### config.mk
export PLATFORM = asap7
export DESIGN_NAME = fop_responder
export DESIGN_NICKNAME = d
export VERILOG_FILES = /design/src/rtl/fop_pkg.sv /design/src/rtl/fop_tag_pipe.sv /design/src/rtl/fop_responder.sv
export SDC_FILE = /design/constraint.sdc
export NUM_CORES = 1
export LEC_CHECK = 0
export CELL_PAD_IN_SITES_DETAIL_PLACEMENT = 1
export CELL_PAD_IN_SITES_GLOBAL_PLACEMENT = 2
export CORE_MARGIN = 1
export CORE_UTILIZATION = 41
export CORNER = WC
export CTS_CLUSTER_DIAMETER = 40
export DETAILED_ROUTE_END_ITERATION = 10
export DONT_BUFFER_PORTS = 1
export PLACE_DENSITY_LB_ADDON = 0.1
export SLEW_MARGIN = 25
export SYNTH_ARGS = -nofsm -noshare
export SYNTH_HDL_FRONTEND = slang
export SYNTH_SLANG_ARGS = --single-unit
### constraint.sdc
# times in ps, capacitances in fF
create_clock -name clk -period 998 [get_ports clk]
set_clock_uncertainty 15 [all_clocks]
set_input_delay 49.9 -clock clk [delete_from_list [all_inputs] [get_ports clk]]
set_output_delay 49.9 -clock clk [all_outputs]
set_load 5 [all_outputs]
### src/rtl/fop_pkg.sv
// Shared types and helpers for the FP operator responder: tag entries,
// width helpers and the fixed-priority pick used by the arbiter.
package fop_pkg;

    // Tags are stored at a fixed maximum width so one struct type serves every build.
    localparam int MAX_TAG_W    = 8;
    localparam int MAX_CLIENTS  = 1 << MAX_TAG_W;
    localparam int NCLIENTS_DEF = 4;
    localparam int LATENCY_DEF  = 4;

    function automatic int tag_width(input int nclients);
        return (nclients > 1) ? $clog2(nclients) : 1;
    endfunction

    function automatic int cnt_width(input int latency);
        return $clog2(latency + 2);
    endfunction

    localparam int TAG_W = tag_width(NCLIENTS_DEF);
    localparam int CNT_W = cnt_width(LATENCY_DEF);

    typedef struct packed {
        logic                 valid;
        logic [MAX_TAG_W-1:0] tag;
    } tag_entry_t;

    function automatic logic [MAX_TAG_W-1:0] lowest_set_index(input logic [MAX_CLIENTS-1:0] v);
        logic [MAX_TAG_W-1:0] idx;
        idx = '0;
        for (int i = MAX_CLIENTS - 1; i >= 0; i--) begin
            if (v[i]) idx = MAX_TAG_W'(i);
        end
        return idx;
    endfunction

endpackage

### src/rtl/fop_tag_pipe.sv
// Ownership pipeline: one tag entry per core pipeline slot plus the output
// slot, all advancing together with the core clock enable.
module fop_tag_pipe
    import fop_pkg::*;
#(
    parameter int LATENCY = 4
) (
    input  logic               clk,
    input  logic               rst_n,
    input  logic               en,
    input  tag_entry_t         in_entry,
    output logic [LATENCY-1:0] stage_valid,
    output tag_entry_t         tail
);

    tag_entry_t [LATENCY:0] stage_q;
    tag_entry_t [LATENCY:0] stage_d;

    // Stage 0 can load unconditionally: it is only ever valid while en is high.
    always_comb begin
        stage_d    = stage_q;
        stage_d[0] = in_entry;
        if (en) begin
            for (int k = 1; k <= LATENCY; k++) stage_d[k] = stage_q[k-1];
        end
    end

    // NOTE: the tag stages are reset even though they act as storage, because a
    // stale valid bit after reset would fire a response for a discarded request.
    always_ff @(posedge clk or negedge rst_n) begin
        if (!rst_n) stage_q <= '0;
        else        stage_q <= stage_d;
    end

    for (genvar k = 0; k < LATENCY; k++) begin : g_valid
        assign stage_valid[k] = stage_q[k].valid;
    end

    assign tail = stage_q[LATENCY];

endmodule

### src/rtl/fop_responder.sv
// Shares one fixed-latency pipelined FP core among NCLIENTS initiators:
// fixed-priority arbitration, registered core feed, tagged result return.
module fop_responder
    import fop_pkg::*;
#(
    parameter int WIDTH    = 32,
    parameter int NCLIENTS = 4,
    parameter int LATENCY  = 4
) (
    input  logic                          clk,
    input  logic                          rst_n,
    input  logic [NCLIENTS*WIDTH-1:0]     req_x,
    input  logic [NCLIENTS*WIDTH-1:0]     req_y,
    input  logic [NCLIENTS-1:0]           req_ce,
    output logic [WIDTH-1:0]              core_x,
    output logic [WIDTH-1:0]              core_y,
    output logic                          core_ce,
    input  logic [WIDTH-1:0]              core_r,
    output logic [WIDTH-1:0]              resp_r,
    output logic [NCLIENTS-1:0]           resp_valid,
    output logic [$clog2(LATENCY+2)-1:0]  inflight,
    output logic [NCLIENTS-1:0]           collision_err
);

    localparam int OCC_W = cnt_width(LATENCY);

    if (NCLIENTS > MAX_CLIENTS) begin : g_too_many_clients
        $error("fop_responder: NCLIENTS exceeds the tag range");
    end

    logic [WIDTH-1:0]    core_x_q, core_x_d;
    logic [WIDTH-1:0]    core_y_q, core_y_d;
    logic                core_ce_q, core_ce_d;
    logic                last_adv_q, last_adv_d;
    logic [WIDTH-1:0]    resp_r_q, resp_r_d;
    logic [NCLIENTS-1:0] resp_valid_q, resp_valid_d;
    logic [NCLIENTS-1:0] collision_err_q, collision_err_d;
    logic [OCC_W-1:0]    inflight_q, inflight_d;

    logic                 grant_valid;
    logic [MAX_TAG_W-1:0] grant_idx;
    logic                 retire;
    tag_entry_t           in_entry;
    tag_entry_t           tail;
    logic [LATENCY-1:0]   stage_valid;

    fop_tag_pipe #(
        .LATENCY (LATENCY)
    ) u_tag_pipe (
        .clk         (clk),
        .rst_n       (rst_n),
        .en          (core_ce_q),
        .in_entry    (in_entry),
        .stage_valid (stage_valid),
        .tail        (tail)
    );

    // NOTE: every signal written here gets a default at the top of the block,
    // so no path leaves it unassigned and no latch is inferred.
    always_comb begin
        grant_valid    = |req_ce;
        grant_idx      = lowest_set_index(MAX_CLIENTS'(req_ce));
        in_entry.valid = grant_valid;
        in_entry.tag   = grant_idx;

        // req_ce & (req_ce - 1) is every request except the lowest one.
        collision_err_d = collision_err_q | (req_ce & (req_ce - NCLIENTS'(1)));

        core_x_d = core_x_q;
        core_y_d = core_y_q;
        if (grant_valid) begin
            core_x_d = req_x[int'(grant_idx)*WIDTH +: WIDTH];
            core_y_d = req_y[int'(grant_idx)*WIDTH +: WIDTH];
        end

        // Occupancy of stages 0..LATENCY-1 as they will stand after this edge.
        inflight_d = OCC_W'(grant_valid);
        for (int k = 1; k < LATENCY; k++) begin
            inflight_d = inflight_d + OCC_W'(core_ce_q ? stage_valid[k-1] : stage_valid[k]);
        end
        core_ce_d = (inflight_d != '0);

        // The tail only counts once, on the edge right after it advanced into place;
        // after that the core has stalled and the tail merely holds.
        last_adv_d = core_ce_q;
        retire     = tail.valid & last_adv_q;

        resp_r_d = retire ? core_r : resp_r_q;
        for (int i = 0; i < NCLIENTS; i++) begin
            resp_valid_d[i] = retire && (tail.tag == MAX_TAG_W'(i));
        end
    end

    // NOTE: sequential state is written with <= only, so every flop samples the
    // pre-edge values regardless of statement order.
    always_ff @(posedge clk or negedge rst_n) begin
        if (!rst_n) begin
            core_x_q        <= '0;
            core_y_q        <= '0;
            core_ce_q       <= 1'b0;
            last_adv_q      <= 1'b0;
            resp_r_q        <= '0;
            resp_valid_q    <= '0;
            collision_err_q <= '0;
            inflight_q      <= '0;
        end else begin
            core_x_q        <= core_x_d;
            core_y_q        <= core_y_d;
            core_ce_q       <= core_ce_d;
            last_adv_q      <= last_adv_d;
            resp_r_q        <= resp_r_d;
            resp_valid_q    <= resp_valid_d;
            collision_err_q <= collision_err_d;
            inflight_q      <= inflight_d;
        end
    end

    assign core_x        = core_x_q;
    assign core_y        = core_y_q;
    assign core_ce       = core_ce_q;
    assign resp_r        = resp_r_q;
    assign resp_valid    = resp_valid_q;
    assign collision_err = collision_err_q;
    assign inflight      = inflight_q;

endmodule

# Word level (Yosys, flattened, before mapping)
# Index checks and enable logic that the tools add are counted.
op_classes:
  n_eq_ne: 3
  mux: 7
  reduce_logical: 7
  shift: 2
  n_bitwise: 3
  add_sub_neg: 4
ops:
  columns: ["operator", "n"]
  rows:
  - ["128-bit by 14-bit indexed part select with 32-bit output", 2]
  - ["8-bit by 2-bit equality test with 1-bit output, second input constant", 2]
  - ["8-bit two-way mux", 2]
  - ["8-bit by 1-bit equality test with 1-bit output, second input constant", 1]
  - ["8-bit logical NOT", 1]
  - ["4-bit AND", 1]
  - ["1-bit logical AND", 4]
  - ["2-bit two-way mux", 2]
  - ["4-bit bitwise OR", 1]
  - ["4-bit OR reduction", 1]
  - ["4-bit by 1-bit subtractor with 4-bit output, second input constant", 1]
  - ["2-bit by 1-bit adder with 3-bit output", 1]
  - ["3-bit by 1-bit adder with 3-bit output", 1]
  - ["1-bit two-way mux", 3]
  - ["3-bit nonzero test", 1]
  - ["1-bit by 1-bit adder with 2-bit output", 1]
  - ["1-bit AND", 1]
word_totals:
  ff_bits: 154
  output_inout_bits: 108
  input_bits: 294

# Longest topological paths before layout
# Gate-level depths: netlist of run 1.
logic_depth:
  depth_word: 5
  depth_mapped: 8
  depth_no_buf: 6

# By module
# From an unflattened synthesis of run 1, not the netlist that was laid out.
unflattened:
  cells_unflattened: 870
  hier_area_um2: 122.939
by_module_without_submodules:
  columns: ["mod", "area_per_inst_um2", "seq_area_each_um2", "cells_each", "n_inst"]
  rows:
  - ["fop_responder", 94.785, 40.941, 694, 1]
  - ["fop_tag_pipe", 28.154, 17.059, 176, 1]

# Least setup slack after synthesis of run 1
# No wires, ideal clock.
synth_timing:
  kind: "register -> register"
  startpoint: "register core_ce_q (netlist: core_ce)"
  endpoint: "register inflight_q[2] (netlist: inflight[2])"
  path_stages_with_launch: 7
  synth_period_minus_slack_ps: 516.5
  arrival_time_ps: 466.7
  t_required_ps: 948.2
  path_slack_ps: 481.5
  setup_ps: 34.8
  path_cell_list: "DFFASRHQNx1 INVx1 BUFx2 AOI21x1 FAx1 OR3x1 INVx1"
synth_via:
  elab_chain_cells: 4
  elab_cells_between_ends: 6
synth_rtl:
  columns: ["element", "line", "source"]
  rows:
  - ["start, declared", "fop_responder.sv:33", "logic core_ce_q, core_ce_d;"]
  - ["start signal, assigned", "fop_responder.sv:109", "core_ce_q <= core_ce_d;"]
  - ["1-bit two-way mux", "fop_responder.sv:79", "inflight_d = inflight_d + OCC_W'(core_ce_q ? stage_valid[k-1] : stage_valid[k]);"]
  - ["1-bit by 1-bit adder with 2-bit output", "fop_responder.sv:79", null]
  - ["2-bit by 1-bit adder with 3-bit output", "fop_responder.sv:79", null]
  - ["3-bit by 1-bit adder with 3-bit output (*)", "fop_responder.sv:79", null]
  - ["via inflight_d[2]", "fop_responder.sv:38", "logic [OCC_W-1:0] inflight_q, inflight_d;"]
  - ["end signal, assigned", "fop_responder.sv:114", "inflight_q <= inflight_d;"]
  - ["end, declared", "fop_responder.sv:38", null]
# Mark *: on every way through the listed nets, which the timed path passes. The rest lies on a longest branch.
# A chain may end at the register's enable or synchronous reset.

# Worst setup path after layout of run 1
layout_timing:
  startpoint: "input port req_ce[2]"
  endpoint: "register core_x_q[7] (netlist: core_x[7])"
layout_via:
  elab_chain_cells: 4
  elab_cells_between_ends: 5
layout_rtl:
  columns: ["element", "line", "source"]
  rows:
  - ["start, declared", "fop_responder.sv:14", "input logic [NCLIENTS-1:0] req_ce,"]
  - ["2-bit two-way mux", "fop_pkg.sv:31", "if (v[i]) idx = MAX_TAG_W'(i);"]
  - ["8-bit two-way mux (2 in a row)", "fop_pkg.sv:31", null]
  - ["128-bit by 14-bit indexed part select with 32-bit output", "fop_responder.sv:72", "core_x_d = req_x[int'(grant_idx)*WIDTH +: WIDTH];"]
  - ["end signal, assigned", "fop_responder.sv:107", "core_x_q <= core_x_d;"]
  - ["end, declared", "fop_responder.sv:31", "logic [WIDTH-1:0] core_x_q, core_x_d;"]
# Parallel ways exist; a longest one is shown, timed or not.

==> results.md, run 1 <==
- Hold WS: -29.56 ps
- Crit path DAT: 717 ps
- Max-slew headroom: 21.00%
- Hold buffers post-CTS: around 190
- Maxcap violations: 0
- Crit-path most repeated cell: BUFx2
- Skew-Pair Late Insertion Delay: roughly 120 ps
- Mean Syn Cell Area: about 0.14 µm²
- Ports: roughly 400
- Fillers: ~1,900
- Antenna viol nets, final: 0
- Power Dens Cells: 2249 nW/µm²
- Failing checks: hold timing
- GPL Wtd Cong: 0.5684
- Die Span Y: ~18 µm
- #FFs+latches synth: 123
- Die area: ~320 µm²
- Residual DRC count: 0
- Design area: 143.8 µm²
- PortBufs: 0
- GRT Overall Usage: 10.80%
- Critical path launch point type: input pin
- CTS max path bufs: 2
- Vias in the first global route: just over 8,000
- First-pass GRT wire length: 4.379 mm
- Slew @ Worst Pin: 252.8 ps
- Dpl ws: ~380 ps
- Hold Vio Cnt, Final: 47
- Iteration-0 DRC Markers: 325
- Main flop type after synthesis: DFFASRHQNx1
- Max-slew violation count: 0
- Fmax: 1532 MHz
- Core box area: 246.1 µm²
- Critical path, cell by cell: BUFx2 -> OR2x2 -> OAI21x1 -> BUFx6f -> BUFx16f -> BUFx16f -> AOI22x1 -> BUFx2 -> BUFx2 -> AOI22x1 -> BUFx2 -> BUFx2 -> BUFx2
- Worst Path Max Fanout: 42
- Row count: 58
- # diodes: 0
- Net total in the final layout: roughly 1,500
- Initial Utilization: around 41%
- Setup ws final: 345.2 ps
- Leak: 1337 nW
- Synthesis-to-finish area growth: 40.81%
- M3 routed WL: 1.776 mm
- Hold path start: req_x[36]
- Netlist cell types: 28
- Vias: 9,553
- Worst r2r src: core_ce
- DR vias/cell: 6.907
- Worst-path clk slew: 24 ps
- Post-Syn Instances: 727
- M2 wire length: between 1 and 1.5 mm
- Setup TNS: 0 ps
- Crit path kind: in2reg
- Total gr overflow: 0
- Critical path startpoint: req_ce[2]
- DR pass1 iterations: 5
- Peak VDD IR: about 0.0011 V
- Largest net degree at the start of global routing: 124
- Status: finished, violations left
- HPWL after DPL: 2.021 mm
- Final setup viols: 0
- Synth Cell Area: ~100 µm²
- Multi-input combinational cell area: about 38 µm²
- Warnings from Yosys: 1
- Post-CTS Setup Inserts: 0
- Register area: 46.63 µm²
- Post-synth ARST share: 100.0%
- Data required time of the worst path: 1062 ps
- Crit path buf inv count: 9
- RSZ-0062 raised after global routing: no
- CTS tree: built
- Area of placed instances: 105.3 µm²
- Slowest CP cell: OAI21x1
- H-tree Lvls: 4
- Min cycle time layout: ~650 ps
- Hold Crit Class: in2reg
- Root buffer cell: BUFx4
- Sequential fraction of the synthesis area: 45.66%
- CTS Buf Count: 17
- DR WL M4: 497 µm
- DRT Wirelength: 3.600 mm
- Worst path max stage delay: 108 ps
- WL/cell: 2.603 µm
- Share of cells above drive strength 1: 38.75%
- CTS Sinks: ~120
- Final Cycle Share: 65.41%
- Worst Setup End Kind: flop
- Post-Route Utilization: roughly three fifths
- Crit-path leading delay family: buffers and inverters
- Die X: about 18 µm
layer usage:
layer  up-vias  global-route usage (%)  part of all wire [%]
M2        5005                   22.47                    30
M5           0                   5.605                   7.2
M4         269                   5.678                    14
M6           0                       0                     0
M1        3327                       -                     -
M3         952                   20.00                    49
M7           -                       0                     0
cells in the final DEF, fill, tap and decap left out, drive strengths merged, types with 3 or more instances in the layout:
cell	netlist	routed
BUF	52	458
INV	247	258
AOI22	128	128
DFFASRHQN	123	123
TIEHI	1	123
AO221	64	64
AO21	35	35
NOR2	33	33
AND2	10	10
OA21	7	7
AOI21	6	6
AND3	5	5
NAND2	5	5
OR3	3	3
where the power goes:
| group | leakage (nW) | total (W) | switching, W | internal, W |
|---|---|---|---|---|
| combinational | 938 | 0.0000946 | 0.0000527 | 0.0000410 |
| clock | 95.5 | 0.000118 | 0.0000514 | 0.0000667 |
| sequential | 304 | 0.000111 | 0.00000746 | 0.000103 |
| total | 1340 | 0.000323 | 0.000112 | 0.000210 |
logic make-up after synthesis:
group,synth area share [%]
compound gates,32.02
xor+xnor,0.1571
fa+ha+maj,0.1999
buf+inv,16.66
flops,45.66
other cells,0.08567
simple gates,5.211
stage by stage:
step	power, W	cells
after floorplan	0.0001652	849
after global placement	0.0001666	919
after detailed placement	0.0001670	919
after CTS	0.0003009	1143
after global routing	0.0003326	1383
final	0.0003234	1383
state kept, by name, indices dropped and copies added (netlist names):
name	flops
collision_err	3
core_ce	1
core_x	32
core_y	32
inflight	3
last_adv_q	1
resp_r	32
resp_valid	4
u_tag_pipe.stage_q	8
u_tag_pipe.stage_valid	4
u_tag_pipe.tail	3
final cells by class:
cell class	instances	share of cell area (%)
Sequential cell	123	32.43
Multi-Input combinational cell	303	26.70
Timing Repair Buffer	438	23.68
Inverter	247	7.524
Tie cell	124	3.772
Clock buffer	20	2.657
Tap cell	116	2.352
Clock inverter	12	0.8923
cells in the mapped netlist, types with 7 or more instances:
cell,number,area share (%)
BUFx2,23,1.6
AOI22x1,128,18
AO21x1,35,3.0
NOR2x1,33,2.8
INVx1,246,11
BUFx12f,7,1.8
BUFx6f,8,1.1
AND2x2,9,0.77
BUFx3,7,0.60
OA21x2,7,0.70
AO221x1,64,9.1
DFFASRHQNx1,123,46
tightest hold or removal path: stages:
cell and delay [ps]:
AOI22x1 11, BUFx2 26, AOI22x1 14, BUFx2 29
final timing paths:
path / endpoint / slack (ps) / cells after the start
setup / recovery: core_x[7] / 345 / 13
hold / removal: core_x[4] / -30 / 4
setup reg to reg: inflight[2] / 377 / 6
hold reg to reg: u_tag_pipe.stage_q[9] / 55 / 1
max in group asynchronous: core_x[5] / 793 / 6
min in group asynchronous: core_y[11] / 19 / 5
Power figures use the tool's default switching activity.
==> run 2: changes to the inputs <==
--- a/config.mk
+++ b/config.mk
@@ -8,7 +8,7 @@
 export CELL_PAD_IN_SITES_DETAIL_PLACEMENT = 1
 export CELL_PAD_IN_SITES_GLOBAL_PLACEMENT = 2
 export CORE_MARGIN = 1
-export CORE_UTILIZATION = 41
+export CORE_UTILIZATION = 38
 export CORNER = WC
 export CTS_CLUSTER_DIAMETER = 40
 export DETAILED_ROUTE_END_ITERATION = 10
==> constraint.sdc (replaced) <==
# times in ps, capacitances in fF
create_clock -name clk -period 643 [get_ports clk]
set_clock_uncertainty 15 [all_clocks]
set_input_delay 32.15 -clock clk [delete_from_list [all_inputs] [get_ports clk]]
set_output_delay 32.15 -clock clk [all_outputs]
set_load 5 [all_outputs]
==> results.md, run 2 (synthesized netlist as in run 1, its figures left out) <==
- WL/cell: 2.436 µm (-6.4%)
- RSZ-0062 raised after global routing: no
- Critical path startpoint: core_ce
- DR pass1 iterations: 4 (-1)
- Reg2reg setup slack: 120 ps (-258 ps)
- Psw: 0.0001811 W (+62%)
- CTS tree: built
- Dpl ws: 123.4 ps (-252.2 ps)
- Die area: 338.3 µm² (+7.0%)
- # diodes: 0 (unchanged)
- CTS Buf Count: 17 (unchanged)
- Setup ws final: 119.5 ps (-225.7 ps)
- Min cycle time layout: 523.5 ps
- Post-CTS Setup Inserts: 0 (unchanged)
- Max-slew headroom: 29.63% (+8.6 points)
- Grt M4 use: 6.410% (+0.73 points)
- Setup TNS: 0 ps (unchanged)
- Switching part of the total: 35.59% (+1.1 points)
- Initial Utilization: 38.53% (-3.0 points)
- Worst-path clk slew: 26 ps (+2 ps)
- Maxcap violations: 0 (unchanged)
- Design area: 145.9 µm² (+1.5%)
- Row count: 60 (+3.4%)
- Hold Crit Class: in2reg
- Net total in the final layout: 1,552 (+0.19%)
- Critical Path End: inflight[2]
- Final setup viols: 0 (unchanged)
- Data required time of the worst path: 717 ps (-346 ps)
- H-tree Lvls: 4 (unchanged)
- Worst Setup End Kind: flop
- Hold WS: -51.07 ps (-21.50 ps)
- Worst Path Max Fanout: 12 (-71%)
- CTS max path bufs: 2 (unchanged)
- Power Dens Cells: 3487 nW/µm² (+55%)
- Skew-Pair Late Insertion Delay: 123 ps (+3 ps)
- Area of placed instances: 105.5 µm² (+0.19%)
- GPL Wtd Cong: 0.5622 (-1.1%)
- PortBufs: 0 (unchanged)
- M3 usage: 19.31% (-0.70 points)
- Peak VDD IR: 0.001810 V (+66%)
- Vias: 9,265 (-3.0%)
- Combinational share of power: 28.7% (-0.6 points)
- Sequential power share: 33.6% (-0.6 points)
- Fmax: 1910 MHz
- Largest net degree at the start of global routing: 124 (unchanged)
- Residual DRC count: 0 (unchanged)
- DRT Wirelength: 3.386 mm (-5.9%)
- Die Span Y: 18.39 µm (+3.4%)
- Total gr overflow: 0 (unchanged)
- Iteration-0 DRC Markers: 259 (-20%)
- Slew @ Worst Pin: 225.2 ps (-27.59 ps)
- Core box area: 265.1 µm² (+7.7%)
- Crit path DAT: 597 ps (-120 ps)
- Ports: 402 (unchanged)
- M2 Track Usage GR: 19.51% (-3.0 points)
- Synthesis-to-finish area growth: 42.90%
- FF-to-FF path depth: 5 (-1)
- First-pass GRT wire length: 4.365 mm (-0.32%)
- HPWL after DPL: 2.090 mm (+3.4%)
- Final Cycle Share: 81.41%
- Failing checks: hold timing
- Vias in the first global route: 8,209 (+0.61%)
- Worst r2r src: core_ce
- Internal power: 0.0003264 W (+55%)
- Hold buffers post-CTS: 193 (+0.52%)
- Fillers: 1,968 (+4.5%)
- DR vias/cell: 6.665 (-3.5%)
- R2R Path End: inflight[2]
- Leak: 1384 nW (+3.5%)
- Root buffer cell: BUFx4
- Layer with the highest usage: M2
- Share of cells above drive strength 1: 38.90% (+0.14 points)
- CTS Sinks: 123 (unchanged)
- Antenna viol nets, final: 0 (unchanged)
- Status: finished, violations left
- Hold Vio Cnt, Final: 99 (+110%)
- Critical path launch point type: flop
- Most common cell after layout, fill and taps aside: BUFx2
- Die X: 18.39 µm (+3.4%)
- GRT Overall Usage: 10.20% (-0.60 points)
- Most frequent cells in the layout: 424 x BUFx2, 246 x INVx1, 128 x AOI22x1
- Clock share of power: 37.6% (+1.0 points)
- Max-slew violation count: 0 (unchanged)
- Crit path kind: reg2reg
## run 2: cell count changes in the layout (fill, tap and decap cells not counted), sizes merged
cell     previous run  this run
CKINVDC             1         5
INV               258       256
BUF               458       459
## run 2: critical path, stage by stage (launching register included)
cell,delay [ps]
DFFASRHQNx1,142
AND2x2,61
AOI21x1,31
FAx1,146
OR3x1,76
INVx1,17
## run 2: power groups by stage
| stage | clock network [W] | registers, W | logic (W) |
|---|---|---|---|
| after detailed placement | 0 | 0.000174 | 0.0000857 |
| after global routing | 0.000200 | 0.000172 | 0.000153 |
| after floorplan | 0 | 0.000172 | 0.0000839 |
| after CTS | 0.000194 | 0.000171 | 0.000111 |
| after global placement | 0 | 0.000174 | 0.0000852 |
| final | 0.000192 | 0.000171 | 0.000146 |
## run 2: cell type report
cell class / instances / area [µm²] / share of cell area (%)
timing repair buffer: 441 / 35.02 / 24.00
tap: 120 / 3.499 / 2.398
clock inverter: 14 / 2.581 / 1.768
clock buffer: 18 / 3.572 / 2.448
inverter: 247 / 10.82 / 7.413
tie: 124 / 5.424 / 3.717
multi-input combinational: 303 / 38.39 / 26.31
sequential: 123 / 46.63 / 31.95
## run 2: worst min-delay path by stage
stage                     from               end  slack (ps)  depth (start not counted)
CTS                  req_x[12]        core_x[12]        -101                          2
global route        core_r[11]        resp_r[11]         -55                          3
finish               req_y[36]         core_y[4]         -51                          4
floorplan                rst_n  collision_err[1]         -11                          0
global placement         rst_n        core_y[27]          -7                          0
detailed placement       rst_n        core_y[27]          -7                          0
## run 2: metal layers
metal	wire [µm]	vias up
M1	-	3333
M2	1038	4910
M3	1624	785
M4	451	237
M5	271	0
M6	0	0
M7	0	-
## run 2: stage by stage
stage / utilization, % / std cells / total power, W
after floorplan: - / 849 / 0.0002559
after global placement: 39.79 / 923 / 0.0002588
after detailed placement: 39.79 / 923 / 0.0002594
after CTS: 47.49 / 1148 / 0.0004760
after global routing: 55.06 / 1390 / 0.0005250
final: 55.06 / 1390 / 0.0005089
==> run 3: changes to the inputs <==
==> constraint.sdc (replaced) <==
# times in ps, capacitances in fF
create_clock -name clk -period 520 [get_ports clk]
set_clock_uncertainty 15 [all_clocks]
set_input_delay 26 -clock clk [delete_from_list [all_inputs] [get_ports clk]]
set_output_delay 26 -clock clk [all_outputs]
set_load 5 [all_outputs]
==> results.md, run 3 (synthesized netlist as in run 1, its figures left out) <==
- RSZ-0062 raised after global routing: no
- Hold Vio Cnt, Final: 100 (+1.0%)
- Post-CTS Setup Inserts: 0 (unchanged)
- Vias: 9,188 (-0.83%)
- WL/cell: 2.438 µm (about the same)
- HPWL after DPL: 2.100 mm (+0.49%)
- Iteration-0 DRC Markers: 292 (+13%)
- First-pass GRT wire length: 4.426 mm (+1.4%)
- Initial Utilization: 38.53% (unchanged)
- Worst Path Max Fanout: 7 (-5)
- H-tree Lvls: 4 (unchanged)
- Hold path start: req_y[32]
- Crit path DAT: 559 ps (-38 ps)
- GPL Wtd Cong: 0.5607 (-0.27%)
- Largest net degree at the start of global routing: 124 (unchanged)
- Hold buffers post-CTS: 193 (unchanged)
- Row count: 60 (unchanged)
- Max-slew violation count: 0 (unchanged)
- Crit path kind: reg2reg
- Skew-Pair Late Insertion Delay: 122 ps (about the same)
- Synthesis-to-finish area growth: 41.82%
- Total power: 0.0006284 W (+23%)
- Crit-path most repeated cell: INVx1
- Fillers: 2,010 (+2.1%)
- Die area: 338.3 µm² (unchanged)
- Critical path startpoint: core_ce
- Slowest CP cell: DFFASRHQNx1
- Most common cell after layout, fill and taps aside: BUFx2
- CTS Sinks: 123 (unchanged)
- Worst Setup End Kind: flop
- Peak VDD IR: 0.002336 V (+29%)
- Register area: 46.63 µm² (unchanged)
- Root buffer cell: BUFx4
- Core box area: 265.1 µm² (unchanged)
- Net total in the final layout: 1,556 (+0.26%)
- Worst r2r src: core_ce
- Data required time of the worst path: 601 ps (-116 ps)
- GRT Overall Usage: 10.30% (+0.11 points)
- Critical path launch point type: flop
- # diodes: 0 (unchanged)
- Hold WS: -56.25 ps (-5.181 ps)
- Min cycle time layout: 478.5 ps (-44.98 ps)
- Slew @ Worst Pin: 222.8 ps (-2.348 ps)
- Fmax: 2090 MHz (+9.4%)
- Antenna viol nets, final: 0 (unchanged)
- DR pass1 iterations: 4 (unchanged)
- Hold Crit Class: in2reg
- DRT Wirelength: 3.399 mm (+0.38%)
- Worst-path clk slew: 24 ps (about the same)
- Total gr overflow: 0 (unchanged)
- Worst path max stage delay: 117 ps (-29 ps)
- Die X: 18.39 µm (unchanged)
- Max-slew headroom: 30.36% (+0.73 points)
- Status: finished, violations left
- Vias in the first global route: 8,253 (+0.54%)
- Ports: 402 (unchanged)
- Final setup viols: 0 (unchanged)
- Power Dens Cells: 4339 nW/µm² (+24%)
- PortBufs: 0 (unchanged)
- Residual DRC count: 0 (unchanged)
- Die Span Y: 18.39 µm (unchanged)
- Final Cycle Share: 92.02% (+11 points)
- Share of cells above drive strength 1: 39.09% (+0.19 points)
- CTS max path bufs: 2 (unchanged)
- CTS Buf Count: 17 (unchanged)
- Critical path, cell by cell: INVx1 -> AOI21x1 -> FAx1 -> BUFx2 -> OR3x1 -> INVx1
- Reg2reg setup slack: 42 ps (-78 ps)
- Setup TNS: 0 ps (unchanged)
- Leak: 1374 nW (-0.72%)
- DR vias/cell: 6.591 (-1.1%)
- Most frequent cells in the layout: 429 x BUFx2, 246 x INVx1, 128 x AOI22x1
- Failing checks: hold timing
- Multi-input combinational cell area: 38.39 µm² (unchanged)
- Maxcap violations: 0 (unchanged)
- CTS tree: built
-- run 3: cell types whose count changed in the layout (fill, tap and decap cells not counted), sizes merged --
| cell | delta |
|---|---|
| BUF | +7 |
| CKINVDC | -5 |
| INV | +2 |
-- run 3: report_power, final --
part	total (W)	internal [W]	switching, W	leakage (nW)
clock	0.000236	0.000138	0.0000985	102
combinational	0.000180	0.0000796	0.0000999	969
sequential	0.000212	0.000197	0.0000143	304
-- run 3: path summary, 6_finish.rpt --
path,to,cells past startpoint
setup / recovery,inflight[2],6
hold / removal,core_y[0],4
setup reg to reg,inflight[2],6
hold reg to reg,u_tag_pipe.stage_q[9],1
max in group asynchronous,core_x[9],5
min in group asynchronous,resp_valid[0],4
-- run 3: stage by stage --
stage / cell area, µm² / std cells / setup slack, ps / util [%]
after detailed placement: 106.2 / 930 / 40.69 / 40.05
final: 144.8 / 1394 / 41.52 / 54.64
after CTS: 125.6 / 1155 / 43.58 / 47.38
after global placement: 106.2 / 930 / 57.28 / 40.05
after global routing: 144.8 / 1394 / 21.04 / 54.64
after floorplan: 107.5 / 849 / 3.505 / -
-- run 3: worst max-delay path: cells and delay by family (launching register included) --
kind | cells | cell delay [ps]
flip-flops | 1 | 117
AND/OR/NAND/NOR | 1 | 48
AO/OA/AOI/OAI | 1 | 42
adder cells (fa/ha/maj) | 1 | 98
buffers and inverters | 3 | 131
-- run 3: layer usage --
| metal | GRT usage (%) | share of wire [%] | routed length, µm |
|---|---|---|---|
| M2 | 20.20 | 31 | 1069 |
| M5 | 5.190 | 7.9 | 268 |
| M4 | 5.918 | 12 | 423 |
| M6 | 0 | 0 | 0 |
| M3 | 19.77 | 48 | 1638 |
| M7 | 0 | 0 | 0 |
-- run 3: cell type report --
class | instances | share of cell area, %
inverters | 247 | 7.470
well taps | 120 | 2.416
clock inverters | 11 | 0.7047
clock buffers | 21 | 2.849
tie cells | 124 | 3.745
repair buffers | 445 | 24.11
flip-flops and latches | 123 | 32.20
multi-input cells | 303 | 26.51
